The PDK used here is IHP SG13G2 with a modified .lib file: the timing, capacitance and power values were changed, while the .lef, .gds and wire RC files are unchanged. All results below are for the modified .lib, and differ from what the original PDK gives.

### config.mk
export PLATFORM = ihp-sg13g2
export DESIGN_NAME = if_fetch
export DESIGN_NICKNAME = d
export VERILOG_FILES = /design/src/rtl/if_pkg.sv /design/src/rtl/fetch_parcel_queue.sv /design/src/rtl/if_fetch.sv
export SDC_FILE = /design/constraint.sdc
export NUM_CORES = 1
export LEC_CHECK = 0
export ABC_AREA = 1
export BUFFER_PORTS_ARGS = -buffer_cell sg13g2_buf_2
export CAP_MARGIN = 15
export CORE_MARGIN = 18
export CORE_UTILIZATION = 50
export DETAILED_ROUTE_END_ITERATION = 8
export LIB_FILES = /design/modified/sg13g2_stdcell_typ_1p20V_25C.lib
export PLACE_DENSITY = 0.77
export SYNTH_ARGS = -nofsm -noshare
export SYNTH_HDL_FRONTEND = slang
export SYNTH_SLANG_ARGS = --single-unit
### constraint.sdc
create_clock -name clk -period 2.1 [get_ports clk]
set_clock_uncertainty 0.1 [all_clocks]
set_input_delay 0.105 -clock clk [delete_from_list [all_inputs] [get_ports clk]]
set_output_delay 0.105 -clock clk [all_outputs]
set_load 0.02 [all_outputs]
### src/rtl/if_pkg.sv
// Shared types and helpers for the instruction-fetch front end.
package if_pkg;

  localparam int unsigned PARCEL_W = 16;
  localparam int unsigned QDEPTH   = 4;

  localparam logic [1:0] OPC_UNCOMPRESSED = 2'b11;

  typedef logic [PARCEL_W-1:0] parcel_t;

  // A parcel whose low opcode bits are not 2'b11 starts a 16-bit instruction.
  function automatic logic is_compressed(parcel_t p);
    return p[1:0] != OPC_UNCOMPRESSED;
  endfunction

endpackage

### src/rtl/fetch_parcel_queue.sv
// 4-entry 16-bit parcel shift queue; head at index 0.
// Ports: clk, reset (sync, active-high), flush (empties the queue),
//   pop_n (0..2 parcels removed from the head), push_n (0..2 parcels appended),
//   push_first/push_second (appended in that order), head0/head1 (first two
//   entries), count (occupancy 0..4).
module fetch_parcel_queue
  import if_pkg::*;
(
  input  logic       clk,
  input  logic       reset,
  input  logic       flush,
  input  logic [1:0] pop_n,
  input  logic [1:0] push_n,
  input  parcel_t    push_first,
  input  parcel_t    push_second,
  output parcel_t    head0,
  output parcel_t    head1,
  output logic [2:0] count
);

  parcel_t    q     [QDEPTH];
  parcel_t    q_nxt [QDEPTH];
  logic [2:0] base;
  logic [2:0] count_nxt;

  // Shift out popped parcels, then append pushes behind the survivors.
  always_comb begin
    base      = count - 3'(pop_n);
    count_nxt = base + 3'(push_n);
    for (int unsigned i = 0; i < QDEPTH; i++) begin
      q_nxt[2'(i)] = '0;
      if (i + 32'(pop_n) < QDEPTH) begin
        q_nxt[2'(i)] = q[2'(i + 32'(pop_n))];
      end
    end
    if (push_n != 2'd0 && base < 3'(QDEPTH)) begin
      q_nxt[base[1:0]] = push_first;
    end
    if (push_n == 2'd2 && base < 3'(QDEPTH - 1)) begin
      q_nxt[2'(base + 3'd1)] = push_second;
    end
  end

  always_ff @(posedge clk) begin
    if (reset) begin
      count <= '0;
      for (int unsigned i = 0; i < QDEPTH; i++) begin
        q[2'(i)] <= '0;
      end
    end else if (flush) begin
      count <= '0;
    end else begin
      count <= count_nxt;
      q     <= q_nxt;
    end
  end

  assign head0 = q[0];
  assign head1 = q[1];

  a_no_overflow: assert property (@(posedge clk) disable iff (reset) count <= 3'(QDEPTH));

endmodule

### src/rtl/if_fetch.sv
// RV32IC instruction fetch: issues word reads to a 1-cycle synchronous
// instruction memory, splits returned words into parcels and presents one
// aligned 16- or 32-bit instruction per handshake; restarts on redirect.
// Ports: clk, reset (sync, active-high), imem_addr/imem_dout (memory side),
//   redirect_valid/redirect_pc (restart from execute), id_ready (decode
//   accepts), if_valid/if_instr/if_pc/if_compressed (instruction to decode).
module if_fetch
  import if_pkg::*;
#(
  parameter int unsigned ADDR_WIDTH = 11,
  parameter int unsigned DATA_WIDTH = 32,
  parameter logic [31:0] RESET_PC   = 32'h0000_0000
) (
  input  logic                  clk,
  input  logic                  reset,
  output logic [ADDR_WIDTH-1:0] imem_addr,
  input  logic [DATA_WIDTH-1:0] imem_dout,
  input  logic                  redirect_valid,
  input  logic [31:0]           redirect_pc,
  input  logic                  id_ready,
  output logic                  if_valid,
  output logic [31:0]           if_instr,
  output logic [31:0]           if_pc,
  output logic                  if_compressed
);

  logic [ADDR_WIDTH-1:0] fetch_waddr;
  logic [ADDR_WIDTH-1:0] redirect_waddr;
  logic                  rsp_pending;
  logic                  drop_low;
  parcel_t               head0;
  parcel_t               head1;
  logic [2:0]            count;
  logic                  head_comp;
  logic                  fire;
  logic                  issue;
  logic [1:0]            pop_n;
  logic [1:0]            push_n;
  logic [2:0]            count_nxt;
  parcel_t               push_first;

  assign redirect_waddr = redirect_pc[ADDR_WIDTH+1:2];

  // Decode-side view depends only on queue registers; push/pop/issue control.
  always_comb begin
    head_comp     = is_compressed(head0);
    if_valid      = head_comp ? (count != 3'd0) : (count >= 3'd2);
    if_compressed = if_valid & head_comp;
    if_instr      = '0;
    if (if_valid) begin
      if_instr = head_comp ? {16'h0000, head0} : {head1, head0};
    end
    fire       = if_valid & id_ready & ~redirect_valid;
    pop_n      = fire ? (head_comp ? 2'd1 : 2'd2) : 2'd0;
    // A response in flight during a redirect belongs to the old stream.
    push_n     = (rsp_pending & ~redirect_valid) ? (drop_low ? 2'd1 : 2'd2) : 2'd0;
    push_first = drop_low ? imem_dout[2*PARCEL_W-1:PARCEL_W] : imem_dout[PARCEL_W-1:0];
    count_nxt  = count + 3'(push_n) - 3'(pop_n);
    // At most one word in flight, so issuing at <=2 keeps the queue within 4.
    issue      = count_nxt <= 3'd2;
    imem_addr  = redirect_valid ? redirect_waddr : fetch_waddr;
  end

  always_ff @(posedge clk) begin
    if (reset) begin
      rsp_pending <= 1'b0;
      fetch_waddr <= RESET_PC[ADDR_WIDTH+1:2];
      drop_low    <= RESET_PC[1];
      if_pc       <= RESET_PC;
    end else if (redirect_valid) begin
      if_pc       <= redirect_pc & ~32'd1;
      drop_low    <= redirect_pc[1];
      fetch_waddr <= redirect_waddr + ADDR_WIDTH'(1);
      rsp_pending <= 1'b1;
    end else begin
      if (fire) begin
        if_pc <= if_pc + (head_comp ? 32'd2 : 32'd4);
      end
      if (rsp_pending) begin
        drop_low <= 1'b0;
      end
      if (issue) begin
        rsp_pending <= 1'b1;
        fetch_waddr <= fetch_waddr + ADDR_WIDTH'(1);
      end else begin
        rsp_pending <= 1'b0;
      end
    end
  end

  fetch_parcel_queue u_queue (
    .clk         (clk),
    .reset       (reset),
    .flush       (redirect_valid),
    .pop_n       (pop_n),
    .push_n      (push_n),
    .push_first  (push_first),
    .push_second (imem_dout[2*PARCEL_W-1:PARCEL_W]),
    .head0       (head0),
    .head1       (head1),
    .count       (count)
  );

endmodule
### ihp-sg13g2_excerpts/config.mk
# Excerpt of ihp-sg13g2/config.mk
# The design's config.mk overrides what is set with ?=.
export DONT_USE_CELLS += \
sg13g2_lgcp_1 \
sg13g2_sighold \
sg13g2_slgcp_1 \
sg13g2_dfrbp_2
export IO_PLACER_V ?= Metal2
export IO_PLACER_H ?= Metal3
export MIN_ROUTING_LAYER    ?= Metal2
export MAX_ROUTING_LAYER    ?= Metal5
### ihp-sg13g2_excerpts/tech.lef
# Excerpt of ihp-sg13g2/lef/sg13g2_tech.lef
LAYER Metal1
  TYPE ROUTING ;
  DIRECTION HORIZONTAL ;
  PITCH 0.42 ;
  WIDTH 0.16 ;
END Metal1
LAYER Metal2
  TYPE ROUTING ;
  DIRECTION VERTICAL ;
  PITCH 0.48 ;
  WIDTH 0.20 ;
END Metal2
LAYER Metal3
  TYPE ROUTING ;
  DIRECTION HORIZONTAL ;
  PITCH 0.42 ;
  WIDTH 0.20 ;
END Metal3
LAYER Metal4
  TYPE ROUTING ;
  DIRECTION VERTICAL ;
  PITCH 0.48 ;
  WIDTH 0.20 ;
END Metal4
LAYER Metal5
  TYPE ROUTING ;
  DIRECTION HORIZONTAL ;
  PITCH 0.42 ;
  WIDTH 0.20 ;
END Metal5
# Excerpt of ihp-sg13g2/lef/sg13g2_stdcell.lef
SITE CoreSite
  CLASS CORE ;
  SIZE 0.48 BY 3.78 ;
END CoreSite
### ihp-sg13g2_excerpts/setRC.tcl
# Excerpt of ihp-sg13g2/setRC.tcl
# Resistance in kohm and capacitance in pF, per um of wire. Final timing uses extracted values instead.
set_layer_rc -layer Metal2 -resistance 2.53519E-03 -capacitance 1.69121E-04
set_layer_rc -layer Metal3 -resistance 1.54329E-03 -capacitance 1.82832E-04
set_layer_rc -layer Metal4 -resistance 6.31424E-04 -capacitance 1.66454E-04
set_layer_rc -layer Metal5 -resistance 6.84051E-04 -capacitance 8.57431E-05
set_wire_rc -signal -resistance 2.07259E-03 -capacitance 1.73072E-04
set_wire_rc -clock -resistance 2.48603E-03 -capacitance 1.44812E-04
### ihp-sg13g2_excerpts/modified/cells.lib
/* Modified .lib (not the original IHP SG13G2 values) */
/* Excerpt of the modified library that the flow read. It holds, for a selection of cell families,
   the type with the most instances after synthesis (run 1). Some cells of the worst setup path
   after synthesis (run 1) are included. Delay tables are given for some arcs of that path, cut to
   the rows and columns near its slews and loads. Where several tables fit an arc's edges, the
   slowest sets its delay; tables that set no delay on this path are left out. Further tables are
   examples, with their first few index points only. Other cells, attributes and tables are omitted.
   */
/* /design/modified/sg13g2_stdcell_typ_1p20V_25C.lib (modified) */
library (sg13g2_stdcell_typ_1p20V_25C) {
  delay_model : table_lookup;
  capacitive_load_unit (1,pf);
  leakage_power_unit : "1pW";
  time_unit : "1ns";
  voltage_unit : "1V";
  input_threshold_pct_fall : 50;
  input_threshold_pct_rise : 50;
  nom_voltage : 1.2;
  output_threshold_pct_fall : 50;
  output_threshold_pct_rise : 50;
  slew_lower_threshold_pct_fall : 20;
  slew_lower_threshold_pct_rise : 20;
  slew_upper_threshold_pct_fall : 80;
  slew_upper_threshold_pct_rise : 80;
  power_lut_template (POWER_7x7ds1) {
    variable_1 : input_transition_time;
    variable_2 : total_output_net_capacitance;
  }
  lu_table_template (TIMING_DELAY_7x7ds1) {
    variable_1 : input_net_transition;
    variable_2 : total_output_net_capacitance;
  }
  power_lut_template (passive_POWER_7x1ds1) {
    variable_1 : input_transition_time;
  }
  cell (sg13g2_a21o_1) {
    area : 12.7008;
    cell_leakage_power : 180.457;
    pin (X) {
      direction : "output";
      function : "((A1*A2)+B1)";
      max_capacitance : 0.3;
      timing () {
        related_pin : "A1";
        timing_sense : positive_unate;
        timing_type : combinational;
        when : "!B1";
        cell_fall (TIMING_DELAY_7x7ds1) {
          index_1 ("0.0186, 0.0966, 0.174");
          index_2 ("0.001, 0.0234, 0.039");
          values ( \
            "0.100314, 0.16968, 0.208603", \
            "0.132886, 0.202991, 0.242105", \
            "0.154783, 0.226808, 0.266221" \
          );
        }
      }
    }
    pin (A1) {
      direction : "input";
      capacitance : 0.00263605;
    }
    pin (A2) {
      direction : "input";
      capacitance : 0.00272312;
    }
    pin (B1) {
      direction : "input";
      capacitance : 0.00255268;
    }
  }
  cell (sg13g2_buf_1) {
    area : 7.2576;
    cell_leakage_power : 154.444;
    pin (X) {
      direction : "output";
      function : "A";
      max_capacitance : 0.3;
    }
    pin (A) {
      direction : "input";
      capacitance : 0.00162964;
    }
  }
  cell (sg13g2_buf_2) {
    area : 9.072;
    pin (X) {
      direction : "output";
      function : "A";
      max_capacitance : 0.6;
      timing () {
        related_pin : "A";
        timing_sense : positive_unate;
        timing_type : combinational;
        cell_rise (TIMING_DELAY_7x7ds1) {
          index_1 ("0.0186, 0.0966");
          index_2 ("0.001, 0.0468");
          values ( \
            "0.058311, 0.13125", \
            "0.0972487, 0.171312" \
          );
        }
      }
    }
    pin (A) {
      direction : "input";
      capacitance : 0.00188587;
    }
  }
  cell (sg13g2_dfrbpq_1) {
    area : 48.9888;
    cell_leakage_power : 694.302;
    pin (Q) {
      direction : "output";
      function : "IQ";
      max_capacitance : 0.3;
      timing () {
        related_pin : "CLK";
        timing_sense : non_unate;
        timing_type : rising_edge;
        cell_fall (TIMING_DELAY_7x7ds1) {
          index_1 ("0.0186, 0.0966, 0.174");
          index_2 ("0.001, 0.0234");
          values ( \
            "0.137314, 0.186115", \
            "0.170786, 0.219699", \
            "0.193288, 0.242175" \
          );
        }
      }
    }
    pin (CLK) {
      direction : "input";
      capacitance : 0.00265889;
      internal_power () {
        rise_power (passive_POWER_7x1ds1) {
          index_1 ("0.0186, 0.0966");
          values ( \
            "0.0086165, 0.00831519" \
          );
        }
      }
    }
    pin (D) {
      direction : "input";
      capacitance : 0.00136284;
    }
    pin (RESET_B) {
      direction : "input";
      capacitance : 0.00488319;
    }
    ff (IQ,IQN) {
      clear : "RESET_B'";
      clocked_on : "CLK";
      next_state : "D";
    }
  }
  cell (sg13g2_inv_1) {
    area : 5.4432;
    cell_leakage_power : 109.626;
    pin (Y) {
      direction : "output";
      function : "!(A)";
      max_capacitance : 0.3;
      internal_power () {
        related_pin : "A";
        rise_power (POWER_7x7ds1) {
          index_1 ("0.0186, 0.0966, 0.174");
          index_2 ("0.001, 0.0234, 0.039");
          values ( \
            "0.000911022, 0.00117152, 0.00116794", \
            "0.000910752, 0.00102651, 0.00107251", \
            "0.00102084, 0.00099309, 0.00102088" \
          );
        }
      }
    }
    pin (A) {
      direction : "input";
      capacitance : 0.0029248;
    }
  }
  cell (sg13g2_inv_4) {
    area : 10.8864;
    pin (Y) {
      direction : "output";
      function : "!(A)";
      max_capacitance : 1.2;
      timing () {
        related_pin : "A";
        timing_sense : negative_unate;
        timing_type : combinational;
        cell_rise (TIMING_DELAY_7x7ds1) {
          index_1 ("0.0186, 0.0966");
          index_2 ("0.001, 0.0936");
          values ( \
            "0.0120312, 0.0607749", \
            "0.0223675, 0.0913133" \
          );
        }
      }
    }
    pin (A) {
      direction : "input";
      capacitance : 0.0114455;
    }
  }
  cell (sg13g2_nand2_1) {
    area : 7.2576;
    cell_leakage_power : 130.805;
    pin (Y) {
      direction : "output";
      function : "!(A*B)";
      max_capacitance : 0.3;
      internal_power () {
        related_pin : "B";
        rise_power (POWER_7x7ds1) {
          index_1 ("0.0186, 0.0966, 0.174");
          index_2 ("0.001, 0.0234, 0.039");
          values ( \
            "0.00163043, 0.00175375, 0.00173312", \
            "0.00150292, 0.00163996, 0.00164431", \
            "0.00160016, 0.00158842, 0.00161944" \
          );
        }
      }
    }
    pin (A) {
      direction : "input";
      capacitance : 0.00210673;
    }
    pin (B) {
      direction : "input";
      capacitance : 0.00217403;
    }
  }
  cell (sg13g2_nand3_1) {
    area : 9.072;
    pin (Y) {
      direction : "output";
      function : "!(A*B*C)";
      max_capacitance : 0.3;
      timing () {
        related_pin : "A";
        timing_sense : negative_unate;
        timing_type : combinational;
        cell_fall (TIMING_DELAY_7x7ds1) {
          index_1 ("0.0186, 0.0966");
          index_2 ("0.001, 0.0234, 0.039");
          values ( \
            "0.03119, 0.127973, 0.194047", \
            "0.0492886, 0.154128, 0.220579" \
          );
        }
      }
    }
    pin (A) {
      direction : "input";
      capacitance : 0.00210223;
    }
    pin (B) {
      direction : "input";
      capacitance : 0.00219693;
    }
    pin (C) {
      direction : "input";
      capacitance : 0.00217479;
    }
  }
  cell (sg13g2_o21ai_1) {
    area : 9.072;
    cell_leakage_power : 140.57;
    pin (Y) {
      direction : "output";
      function : "!((A1+A2)*B1)";
      max_capacitance : 0.3;
      timing () {
        related_pin : "A2";
        timing_sense : negative_unate;
        timing_type : combinational;
        cell_rise (TIMING_DELAY_7x7ds1) {
          index_1 ("0.0186, 0.0966");
          index_2 ("0.001, 0.0234");
          values ( \
            "0.0549748, 0.203382", \
            "0.0826236, 0.236872" \
          );
        }
      }
    }
    pin (A1) {
      direction : "input";
      capacitance : 0.00320297;
    }
    pin (A2) {
      direction : "input";
      capacitance : 0.00317357;
    }
    pin (B1) {
      direction : "input";
      capacitance : 0.00304915;
    }
  }
  cell (sg13g2_or2_1) {
    area : 9.072;
    cell_leakage_power : 158.555;
    pin (X) {
      direction : "output";
      function : "(A+B)";
      max_capacitance : 0.3;
      timing () {
        related_pin : "A";
        timing_sense : positive_unate;
        timing_type : combinational;
        cell_rise (TIMING_DELAY_7x7ds1) {
          index_1 ("0.0186, 0.0966, 0.174");
          index_2 ("0.001, 0.0234");
          values ( \
            "0.0687674, 0.149256", \
            "0.114107, 0.195234", \
            "0.143346, 0.225534" \
          );
        }
      }
    }
    pin (A) {
      direction : "input";
      capacitance : 0.00207375;
    }
    pin (B) {
      direction : "input";
      capacitance : 0.00192958;
    }
  }
  cell (sg13g2_tiehi) {
    area : 7.2576;
    cell_leakage_power : 116.713;
    pin (L_HI) {
      direction : "output";
      function : "1";
    }
  }
  cell (sg13g2_xnor2_1) {
    area : 14.5152;
    cell_leakage_power : 251.249;
    pin (Y) {
      direction : "output";
      function : "!(A^B)";
      max_capacitance : 0.3;
      timing () {
        related_pin : "B";
        timing_sense : non_unate;
        timing_type : combinational;
        cell_rise (TIMING_DELAY_7x7ds1) {
          index_1 ("0.0186, 0.0966");
          index_2 ("0.001, 0.0234, 0.039");
          values ( \
            "0.0334694, 0.127949, 0.191865", \
            "0.0535618, 0.153518, 0.217641" \
          );
        }
      }
    }
    pin (A) {
      direction : "input";
      capacitance : 0.00393525;
    }
    pin (B) {
      direction : "input";
      capacitance : 0.00356182;
    }
  }
}
# results with the modified .lib
== Cells and area after synthesis (run 1), for the excerpt's cell types ==
{| class="wikitable"
|+ Instances and area
! cell !! count !! area (µm²)
|-
| nand2_1 || 348 || 2525.6
|-
| inv_1 || 239 || 1300.9
|-
| nand3_1 || 157 || 1424.3
|-
| dfrbpq_1 || 111 || 5437.8
|-
| o21ai_1 || 110 || 997.9
|-
| buf_1 || 51 || 370.1
|-
| a21o_1 || 36 || 457.2
|-
| buf_2 || 7 || 63.5
|-
| xnor2_1 || 6 || 87.1
|-
| inv_4 || 4 || 43.5
|-
| or2_1 || 1 || 9.1
|-
| tiehi || 1 || 7.3
|-
| other types (13) || 151 || 1618.4
|-
| total || 1222 || 14342.8
|}

== Worst setup path after synthesis (run 1), arc by arc ==
No wires, ideal clock.

* Kind: register to register
* Clock arrival at the launching flip-flop: 0.0000 ns

{| class="wikitable"
|+ Arc by arc
! cell !! pins !! transitions !! slew at the input (ns) !! fanout !! load capacitance (pF) !! cell delay (ns)
|-
| dfrbpq_1 || CLK to Q || rise to fall || 0.0000 || 3 || 0.0089 || 0.1465
|-
| nand2_2 || B to Y || fall to rise || 0.0330 || 4 || 0.0175 || 0.0384
|-
| inv_2 || A to Y || rise to fall || 0.0362 || 5 || 0.0150 || 0.0286
|-
| o21ai_1 || A2 to Y || fall to rise || 0.0227 || 1 || 0.0028 || 0.0682
|-
| buf_4 || A to X || rise to rise || 0.0611 || 9 || 0.0208 || 0.1143
|-
| nand2_2 || A to Y || rise to fall || 0.0410 || 4 || 0.0111 || 0.0406
|-
| inv_1 || A to Y || fall to rise || 0.0345 || 2 || 0.0064 || 0.0296
|-
| nand2_2 || A to Y || rise to fall || 0.0266 || 2 || 0.0128 || 0.0401
|-
| inv_4 || A to Y || fall to rise || 0.0388 || 4 || 0.0162 || 0.0236
|-
| nand2_2 || A to Y || rise to fall || 0.0199 || 4 || 0.0106 || 0.0350
|-
| xnor2_1 || B to Y || fall to rise || 0.0313 || 3 || 0.0074 || 0.0639
|-
| nand2_1 || A to Y || rise to fall || 0.0654 || 2 || 0.0056 || 0.0465
|-
| [... 2 more ...] || n/a || n/a || n/a || n/a || n/a || n/a
|-
| inv_1 || A to Y || rise to fall || 0.0187 || 3 || 0.0063 || 0.0232
|-
| nand2_1 || A to Y || fall to rise || 0.0184 || 1 || 0.0030 || 0.0201
|-
| inv_1 || A to Y || rise to fall || 0.0226 || 2 || 0.0042 || 0.0205
|-
| nand2_1 || A to Y || fall to rise || 0.0146 || 1 || 0.0028 || 0.0189
|-
| buf_4 || A to X || rise to rise || 0.0212 || 8 || 0.0260 || 0.0964
|-
| inv_4 || A to Y || rise to fall || 0.0447 || 8 || 0.0161 || 0.0232
|-
| nand2_1 || A to Y || fall to rise || 0.0165 || 1 || 0.0028 || 0.0193
|-
| buf_4 || A to X || rise to rise || 0.0169 || 8 || 0.0263 || 0.0943
|-
| buf_2 || A to X || rise to rise || 0.0448 || 10 || 0.0213 || 0.1039
|-
| nand3_1 || A to Y || rise to fall || 0.0574 || 1 || 0.0026 || 0.0476
|-
| a21o_1 || A1 to X || fall to fall || 0.0381 || 1 || 0.0029 || 0.1143
|-
| inv_1 || A to Y || fall to rise || 0.0306 || 1 || 0.0014 || 0.0177
|}

* Arrival: 1.4212 ns
* Data required time: 1.8994 ns
* Slack: 0.4782 ns

# results with the modified .lib
==> results of run 1 <==
power groups by stage:
stage               Sequential [mW]  Clock [mW]  Combinational (mW)
global placement               2.40           0               0.473
global route                   2.40        1.48               0.602
finish                         2.39        1.39               0.533
detailed placement             2.41           0               0.483
CTS                            2.39        1.42               0.524
floorplan                      2.41           0               0.300
worst paths after layout:
check / startpoint / to
max reg2reg: u_queue.head0[0] / u_queue.head1[10]
min: redirect_pc[11] / if_pc[11]
min reg2reg: fetch_waddr[5] / fetch_waddr[5]
max: u_queue.head0[0] / u_queue.head1[10]
final cells by class:
cell class                 count  area (um^2)
multi-input combinational    781         6740
clock buffer                  18          764
inverter                     254         1420
fill                        1580        10100
tie                          112          813
sequential                   111         5440
timing repair buffer         287         2780
sequential cells by signal, indices dropped and copies added (netlist names):
name / cells
drop_low: 1
fetch_waddr: 11
u_queue.head1: 16
u_queue.count: 3
if_pc: 31
u_queue.head0: 16
rsp_pending: 1
u_queue.q: 32
cell usage after synthesis (all sizes together), types with 2 or more instances:
master | n | area [um^2]
xor2 | 4 | 58.1
a21oi | 2 | 18.1
nand2b | 69 | 631
o21ai | 110 | 998
nand4 | 38 | 414
buf | 74 | 733
xnor2 | 6 | 87.1
nand2 | 355 | 2600
a22oi | 2 | 21.7
a21o | 36 | 457
inv | 254 | 1420
nand3 | 157 | 1420
dfrbpq | 111 | 5440
cell families (layout without fill, tap and decap cells):
logic type                after synthesis  after routing  synth area share [%]
xor gates and xnor gates               10             10                  1.01
and+or+nand+nor                       621            621                  35.5
buffers and inverters                 328            559                  15.0
AOI/OAI and AO/OA                     150            150                  10.4
DFF                                   111            111                  37.9
other                                   2            112                 0.101
worst min-delay path, delay by kind of cell:
kind / cells / cell delay (ps)
AO/OA/AOI/OAI: 1 / 120
buffers and inverters: 2 / 80
AND/OR/NAND/NOR: 1 / 50
routing by layer:
layer	track usage, %	routed length [um]	vias to the layer above
Metal1	-	-	4427
Metal2	26.0	17100	3597
Metal3	16.5	14500	244
Metal4	0.148	1380	4
Metal5	0	20	-
stage by stage:
step | instance area [um^2] | utilization (%) | hold WS, ps | std cells | setup WS (ps)
2_1_floorplan | 15100 | - | 120 | 1332 | 478
3_3_place_gp | 16400 | 58.4 | 143 | 1499 | 185
3_5_place_dp | 16400 | 58.4 | 146 | 1499 | 59.4
4_1_cts | 17900 | 63.8 | 6.22 | 1563 | 62.4
5_1_grt | 18000 | 63.9 | 11.8 | 1563 | 7.26
6_report | 18000 | 63.9 | 11.7 | 1563 | 192
repair_timing:
item	CTS	global route
hold buffers	46	0
setup endpoints to repair	0	26
hold endpoints to repair	80	0
gates resized for setup	0	8
==> metrics.cfg, run 1 <==
[global_routing]
grt_pass1_vias=8030
global_route.usage.total_pct=10.4
grt_max_degree=17
grt_overflow=0
antenna_found_initial=0
grt_pass1_wl_mm=51.3

[cells_and_area]
final_common_cell=nand2_1
area_growth_pct=25.2
num_antenna_cells=0
mostFrequentLayoutCells=nand2_1 (346), inv_1 (239), nand3_1 (157), buf_2 (149)
fin_nets=1632
drive_gt1_share_pct=12.3

[synthesis]
synthFlopType=dfrbpq_1
synth_seq_cells=111
synthesis.area_um2=14300
ys_warn_count=1
syn_avg_cell_area_um2=11.7
yosysUniqueCellTypes=25
seq_area_frac_synth_pct=37.9
synthCells=1222

[timing]
rsz0062_at_grt=false
timing.fmax_mhz=524
setup_tns_ps=0
setup_viol=0
maxSlewViolCount=0
layout_min_cycle_time_ps=1910
worst-slew-pin-transition_ps=261
slew_headroom_pct=89.6
finalCritPeriodShare_pct=90.9
drv_fanout=1
final-hold-violation-count=0

[floorplan]
taps=0
die-area_um2=42200
die_w_um=205
io_pins=145
rows=44
chipHeight_um=205
coreArea_um2=28100
initial_core_util_pct=51.0

[routing]
via_per_inst=5.29
drt-initial-drc-count=573
post_drt_wl_per_cell_um=21.1
drtPass1Iterations=5
vias=8272
wl_mm=33.0
final_antenna_net_count=0
drc_errors=0

[cts]
cts.path.max_buffers=2
post-cts-setup-buffers=0
cts_made_buffers=17
clk_latency_ps=280
cts_root_buf=buf_8
clock_sinks=111
h-tree-depth=4
clk_pin_slew_worst_paths_ps=30
cts_tree=built

[power_and_ir_drop]
seq_power_share_pct=55.4
power_frac_clock_pct=32.2
swShare_pct=21.5
p_leak_nw=1320
vdd_drop_max_uv=4720
pwr-share-comb_pct=12.4
p_int_mw=3.38
p_total_mw=4.31
pwr_density_cell_nw_per_um2=240
switchingPower_mw=0.928

[critical_path]
end_kind=flop
path_cells=nand2_2 -> inv_2 -> o21ai_1 -> nand2_2 -> inv_1 -> nand2_2 -> inv_4 -> nand2_2 -> inv_1 -> buf_1 -> buf_1 -> buf_1 -> buf_1 -> nand2_1 -> nand4_1 -> nand3_1 -> a21o_1 -> inv_1
r2r_setup_slack_ps=190
slowest_stage=buf_1
crit_buf_inv=9
path_max_fanout=8
max_stage_delay_ps=190
cp_top_family=buffers and inverters
rr_worst_depth=18
critical_path_depth=18
required_ps=2180
startpoint_type=flop
crit_type=flop to flop
critPathArrivalTime_ps=1980

[hold_path]
hp-class=input port to flop
worstHoldPathCells=4

[place]
gp_congestion=0.559
port_buffers=142
hpwl_mm=25.8

[outcome]
outcome=finished with violations
failed_checks=max-fanout violations

[flow_run]
drv_cap=0

Note: power is estimated with default switching activity, not from simulation.
==> run 2, diff against run 1 <==
==> constraint.sdc (replaced) <==
create_clock -name clk -period 1.9 [get_ports clk]
set_clock_uncertainty 0.1 [all_clocks]
set_input_delay 0.095 -clock clk [delete_from_list [all_inputs] [get_ports clk]]
set_output_delay 0.095 -clock clk [all_outputs]
set_load 0.02 [all_outputs]
# results with the modified .lib
==> run 2 against run 1 <==
  * Via count increased by 1.6%
  * The run still ends with max-fanout violations unresolved
  * Sequential power rose by 10%
  * First-iteration DRC count decreased by 15%
  * Final cell count is 1.6% higher
  * Hold slack gained 7.3 ps
  * Total power increased by 11%
  * Non-clock buffer count grew 25
==> metrics.cfg, run 2 (synthesized netlist as in run 1, its figures left out) <==
[critical_path]
rr_worst_depth=22
end_kind=flop
crit_type=flop to flop
r2r-start=u_queue.head0[0]
startpoint_type=flop
required_ps=1970
path_max_fanout=4
critPathArrivalTime_ps=1880
r2r-end=if_pc[28]
r2r_setup_slack_ps=90

[flow_run]
drv_cap=0

[cells_and_area]
final_common_cell=nand2_1
fin_cells=1588
multiInputGateArea_um2=6750
num_antenna_cells=0
final_core_utilization_pct=64.9
fin_nets=1657
fill_cells=1547
largest-register=u_queue.q
drive_gt1_share_pct=13.6
reg_top3=u_queue.q x32, if_pc x31
regArea_um2=5440
mostFrequentLayoutCells=nand2_1 (344), inv_1 (238), buf_2 (160), nand3_1 (157), tiehi (111)
area_growth_pct=27.2
largest_register_ffs=32

[cts]
h-tree-depth=4
cts_root_buf=buf_8
clock_sinks=111
cts_tree=built
clk_latency_ps=270
clk_pin_slew_worst_paths_ps=30
cts.path.max_buffers=2
cts_made_buffers=17

[timing]
setup_ws_ps=93.9
drv_fanout=1
maxSlewViolCount=0
setup_tns_ps=0
slew_headroom_pct=89.1
layout_min_cycle_time_ps=1810
finalCritPeriodShare_pct=95.1
worst-slew-pin-transition_ps=274
final-hold-violation-count=0
setup_viol=0
timing.fmax_mhz=554

[hold_path]
whs_endpoint=if_pc[2]
min_from=redirect_valid
hp-class=input port to flop
worstHoldPathCells=5

[floorplan]
taps=0
rows=44
io_pins=145
chipHeight_um=205
die-area_um2=42200
initial_core_util_pct=51.0
die_w_um=205
coreArea_um2=28100

[power_and_ir_drop]
pwr_density_cell_nw_per_um2=261
vdd_drop_max_uv=12700
p_leak_nw=1290

[place]
port_buffers=142
gp_congestion=0.561
dp.cells=1501
hpwl_mm=25.8
post-place-ws_ps=7.28

[outcome]
outcome=finished with violations
failed_checks=max-fanout violations

[global_routing]
grt_pass1_vias=8153
grt_max_degree=17
grt_pass1_wl_mm=51.8
grt_overflow=0
global_route.usage.total_pct=10.5
antenna_found_initial=0

[routing]
post_drt_wl_per_cell_um=21.0
drt-initial-drc-count=488
route.metal3.wl_mm=14.4
drtPass1Iterations=4
wl_mm=33.4
vias=8402
via_per_inst=5.29
drc_errors=0
final_antenna_net_count=0
wl_metal2_mm=17.0
routed-wl-metal4_mm=1.99

run 2: cell count changes in the layout (fill, tap and decap cells not counted):
| cell | before | now |
|---|---|---|
| dfrbpq_1 | 111 | 109 |
| nand2_1 | 346 | 344 |
| buf_4 | 2 | 8 |
| buf_2 | 149 | 160 |
| dlygate4sd3_1 | 46 | 48 |
| inv_1 | 239 | 238 |
| inv_2 | 11 | 12 |
| buf_1 | 91 | 96 |
| dfrbpq_2 | 0 | 2 |
| buf_8 | 1 | 2 |
| nand2_2 | 9 | 11 |
run 2: report_power, final:
group | internal (mW) | switching [mW]
clock network | 0.929 | 0.602
registers | 2.59 | 0.0526
logic | 0.227 | 0.370
run 2: area by class of cell:
class | instances | area share [%]
Clock buffer | 18 | 4.19
Inverter | 254 | 7.81
Multi-Input combinational cell | 781 | 37.0
Sequential cell | 111 | 29.8
Tie cell | 112 | 4.45
Timing Repair Buffer | 312 | 16.8
run 2: layer usage:
metal	track usage (%)	vias up	part of all wire [%]
Metal4	0.751	2	6.0
Metal3	16.1	272	43
Metal2	26.3	3640	51
Metal5	0	-	0.012
Metal1	-	4488	-
run 2: worst max-delay path by stage:
stage                startpoint                end  slack, ps  depth (start not counted)
2_1_floorplan  u_queue.head0[1]   u_queue.head1[0]        280                         25
3_3_place_gp   u_queue.head0[1]      u_queue.q[16]        110                         22
3_5_place_dp   u_queue.head0[0]  u_queue.head1[10]          7                         24
4_1_cts        u_queue.head0[0]      u_queue.q[25]         50                         23
5_1_grt        u_queue.head0[0]          if_pc[28]        -20                         22
6_report       u_queue.head0[0]          if_pc[28]         90                         22
run 2: timing repair:
action	4_1_cts	5_1_grt
hold endpoints to repair	80	0
resized for setup	2	37
cloned	0	0
setup buffers	0	21
hold buffers	48	0
pin swaps	0	3
endpoints found under the setup margin	3	75
run 2: metrics by stage:
step	cell area, um^2	total power [mW]	hold slack (ps)
finish	18200	4.77	19.0
global route	18200	4.97	12.7
CTS	18000	4.78	1.67
detailed placement	16400	3.19	148
global placement	16400	3.18	143
floorplan	15100	3.00	110
run 2: worst max-delay path, cell delays in order, from the launching register on:
cell	delay, ps
dfrbpq_2	170
nand2_2	60
nand2_2	30
nand4_1	120
inv_2	40
nand4_1	120
inv_2	40
nand4_1	60
buf_2	110
inv_4	20
nand4_1	100
inv_2	40
nand4_1	100
inv_2	40
nand4_1	120
inv_2	40
nand4_1	120
buf_1	110
nand2_1	20
nand3_1	50
inv_1	30
o21ai_1	50
inv_1	20
==> run 3, diff against run 2 <==
--- a/config.mk
+++ b/config.mk
@@ -5,10 +5,10 @@
 export SDC_FILE = /design/constraint.sdc
 export NUM_CORES = 1
 export LEC_CHECK = 0
-export ABC_AREA = 1
+export ABC_AREA = 0
 export BUFFER_PORTS_ARGS = -buffer_cell sg13g2_buf_2
 export CAP_MARGIN = 15
-export CORE_MARGIN = 18
+export CORE_MARGIN = 25
 export CORE_UTILIZATION = 50
 export DETAILED_ROUTE_END_ITERATION = 8
 export LIB_FILES = /design/modified/sg13g2_stdcell_typ_1p20V_25C.lib
# results with the modified .lib
==> run 3 against run 2 <==
  * The flow still finishes with violations (max-fanout violations)
  * Clock-buffer cell count unchanged
  * Global-route usage decreased by 0.81 points
  * Synthesized area up 3.1%
  * Setup slack improved by 56 ps
  * Largest cell class unchanged
==> metrics.cfg, run 3 <==
[timing]
final-hold-violation-count=0
rsz0062_at_grt=false
setup_viol=0
slew_headroom_pct=80.2
layout_min_cycle_time_ps=1750
maxSlewViolCount=0
setup_tns_ps=0
finalCritPeriodShare_pct=92.1
drv_fanout=1
timing.fmax_mhz=571
worst-slew-pin-transition_ps=496

[cts]
clk_pin_slew_worst_paths_ps=30
cts_made_buffers=17
cts_root_buf=buf_8
post-cts-setup-buffers=0
cts.path.max_buffers=2
clk_latency_ps=280
h-tree-depth=4
clock_sinks=111
cts_tree=built

[routing]
vias=8251
drc_errors=0
drt-initial-drc-count=532
via_per_inst=6.13
wl_mm=35.6
drtPass1Iterations=4
final_antenna_net_count=0
post_drt_wl_per_cell_um=26.4

[cells_and_area]
multiInputGateArea_um2=8150
final_common_cell=buf_2
final_core_utilization_pct=62.7
largest-register=u_queue.q
reg_top3=u_queue.q x32, if_pc x31
fin_nets=1415
area_growth_pct=23.7
regArea_um2=5440
num_antenna_cells=0
fill_cells=1549
design_area_um2=18300
mostFrequentLayoutCells=buf_2 (146), nand2_1 (125), buf_1 (124), o21ai_1 (113)
drive_gt1_share_pct=13.2
largest_register_ffs=32
fin_cells=1346

[outcome]
failed_checks=max-fanout violations
outcome=finished with violations

[hold_path]
hp-class=input port to flop
min_from=id_ready
whs_endpoint=if_pc[1]
worstHoldPathCells=5

[critical_path]
required_ps=1950
worstSetupStartpoint=u_queue.count[1]
startpoint_type=flop
path_cells=buf_1 -> and2_1 -> a21oi_1 -> o21ai_1 -> nor4_2 -> buf_1 -> a22oi_1 -> o21ai_1
end_kind=flop
max_stage_delay_ps=420
r2r-end=u_queue.head1[7]
slowest_stage=nor4_2
path_max_fanout=8
r2r-start=u_queue.count[1]
critPathArrivalTime_ps=1800
r2r_setup_slack_ps=150
crit_type=flop to flop
rr_worst_depth=8

[place]
port_buffers=142
gp_congestion=0.548
dp.cells=1280
hpwl_mm=28.2
place_area_um2=16700

[synthesis]
ys_warn_count=1
yosysMostFrequentCell=nand2_1
synth_common_cells=nand2_1 (125), o21ai_1 (113), dfrbpq_1 (111), a21oi_1 (85), mux2_1 (82)
synth_seq_cells=111
synth_top_area_cell=dfrbpq_1
synthFlopType=dfrbpq_1
seq_area_frac_synth_pct=36.8
netlist.area_leader.share_pct=36.8
syn_avg_cell_area_um2=14.7
synthCells=1007
ys_top_cells_by_area=dfrbpq_1 (37%), mux2_1 (10%), o21ai_1 (6.9%)
synthesis.area_um2=14800
yosysUniqueCellTypes=37

[power_and_ir_drop]
vdd_drop_max_uv=5670
p_leak_nw=1420
pwr_density_cell_nw_per_um2=260

[floorplan]
taps=0
rows=45
chipHeight_um=222
coreArea_um2=29100
die-area_um2=49300
initial_core_util_pct=50.7
die_w_um=222
io_pins=145

[global_routing]
grt_pass1_wl_mm=55.1
grt_max_degree=17
global_route.usage.total_pct=9.67
grt_pass1_vias=8101
grt_overflow=0
antenna_found_initial=0

[flow_run]
drv_cap=0

-- run 3: changes by cell type after synthesis, moves of 34 or more --
cell and change:
inv_1 -219, a22oi_1 +34, nand2b_1 -58, mux2_1 +82, nand2_1 -223, nor2_1 +45
a21oi_1 +83, and2_1 +61, nand3_1 -135
-- run 3: what timing repair did --
item	in CTS	in global routing
gates resized for setup	0	0
hold buffers	47	1
hold endpoints to repair	80	1
-- run 3: cells by family (layout without fill, tap and decap cells) --
kind of cell / after synthesis / after routing / share of synthesized area, %
buffers and inverters: 128 / 357 / 7.99
flip-flops: 111 / 111 / 36.8
XOR/XNOR: 26 / 26 / 2.55
AO/OA/AOI/OAI: 276 / 276 / 18.7
other: 2 / 112 / 0.0982
AND/OR/NAND/NOR: 382 / 382 / 23.8
multiplexers: 82 / 82 / 10.1
-- run 3: how the worst max path moves through the flow --
| stage | cells after the start | to |
|---|---|---|
| 2_1_floorplan | 8 | if_pc[26] |
| 3_3_place_gp | 9 | fetch_waddr[1] |
| 3_5_place_dp | 8 | u_queue.q[7] |
| 4_1_cts | 8 | u_queue.head1[7] |
| 5_1_grt | 8 | u_queue.q[25] |
| 6_report | 8 | u_queue.head1[7] |
-- run 3: area by class of cell --
type / count / share of cell area, %
multi-input cells: 766 / 44.6
flip-flops and latches: 111 / 29.7
repair buffers: 318 / 16.5
tie cells: 112 / 4.44
clock buffers: 18 / 4.18
inverters: 21 / 0.635
-- run 3: metrics by stage --
stage	total power, mW	worst slack [ps]	hold WS, ps
3_5_place_dp	3.19	168	151
4_1_cts	4.78	175	1.51
5_1_grt	4.96	1.29	7.93
6_report	4.75	150	27.2
3_3_place_gp	3.17	229	146
2_1_floorplan	2.98	371	93.9
-- run 3: layer usage --
metal | track usage (%) | part of all wire (%) | wire (um) | up-vias
Metal5 | 0 | 0.090 | 32 | -
Metal4 | 0.244 | 5.9 | 2090 | 10
Metal3 | 15.6 | 45 | 15900 | 356
Metal2 | 23.8 | 49 | 17600 | 3673
Metal1 | - | - | - | 4212
-- run 3: critical path: cells and delay by family, from the launching register on --
family,cells,cell delay [ps]
AO/OA/AOI/OAI,4,390
buffers and inverters,2,430
flip-flops,1,190
AND/OR/NAND/NOR,2,510
-- run 3: power breakdown --
| group | total, mW | internal (mW) | switching, mW |
|---|---|---|---|
| combinational | 0.604 | 0.224 | 0.380 |
| sequential | 2.62 | 2.57 | 0.0524 |
| clock | 1.53 | 0.930 | 0.601 |
| total | 4.75 | 3.72 | 1.03 |
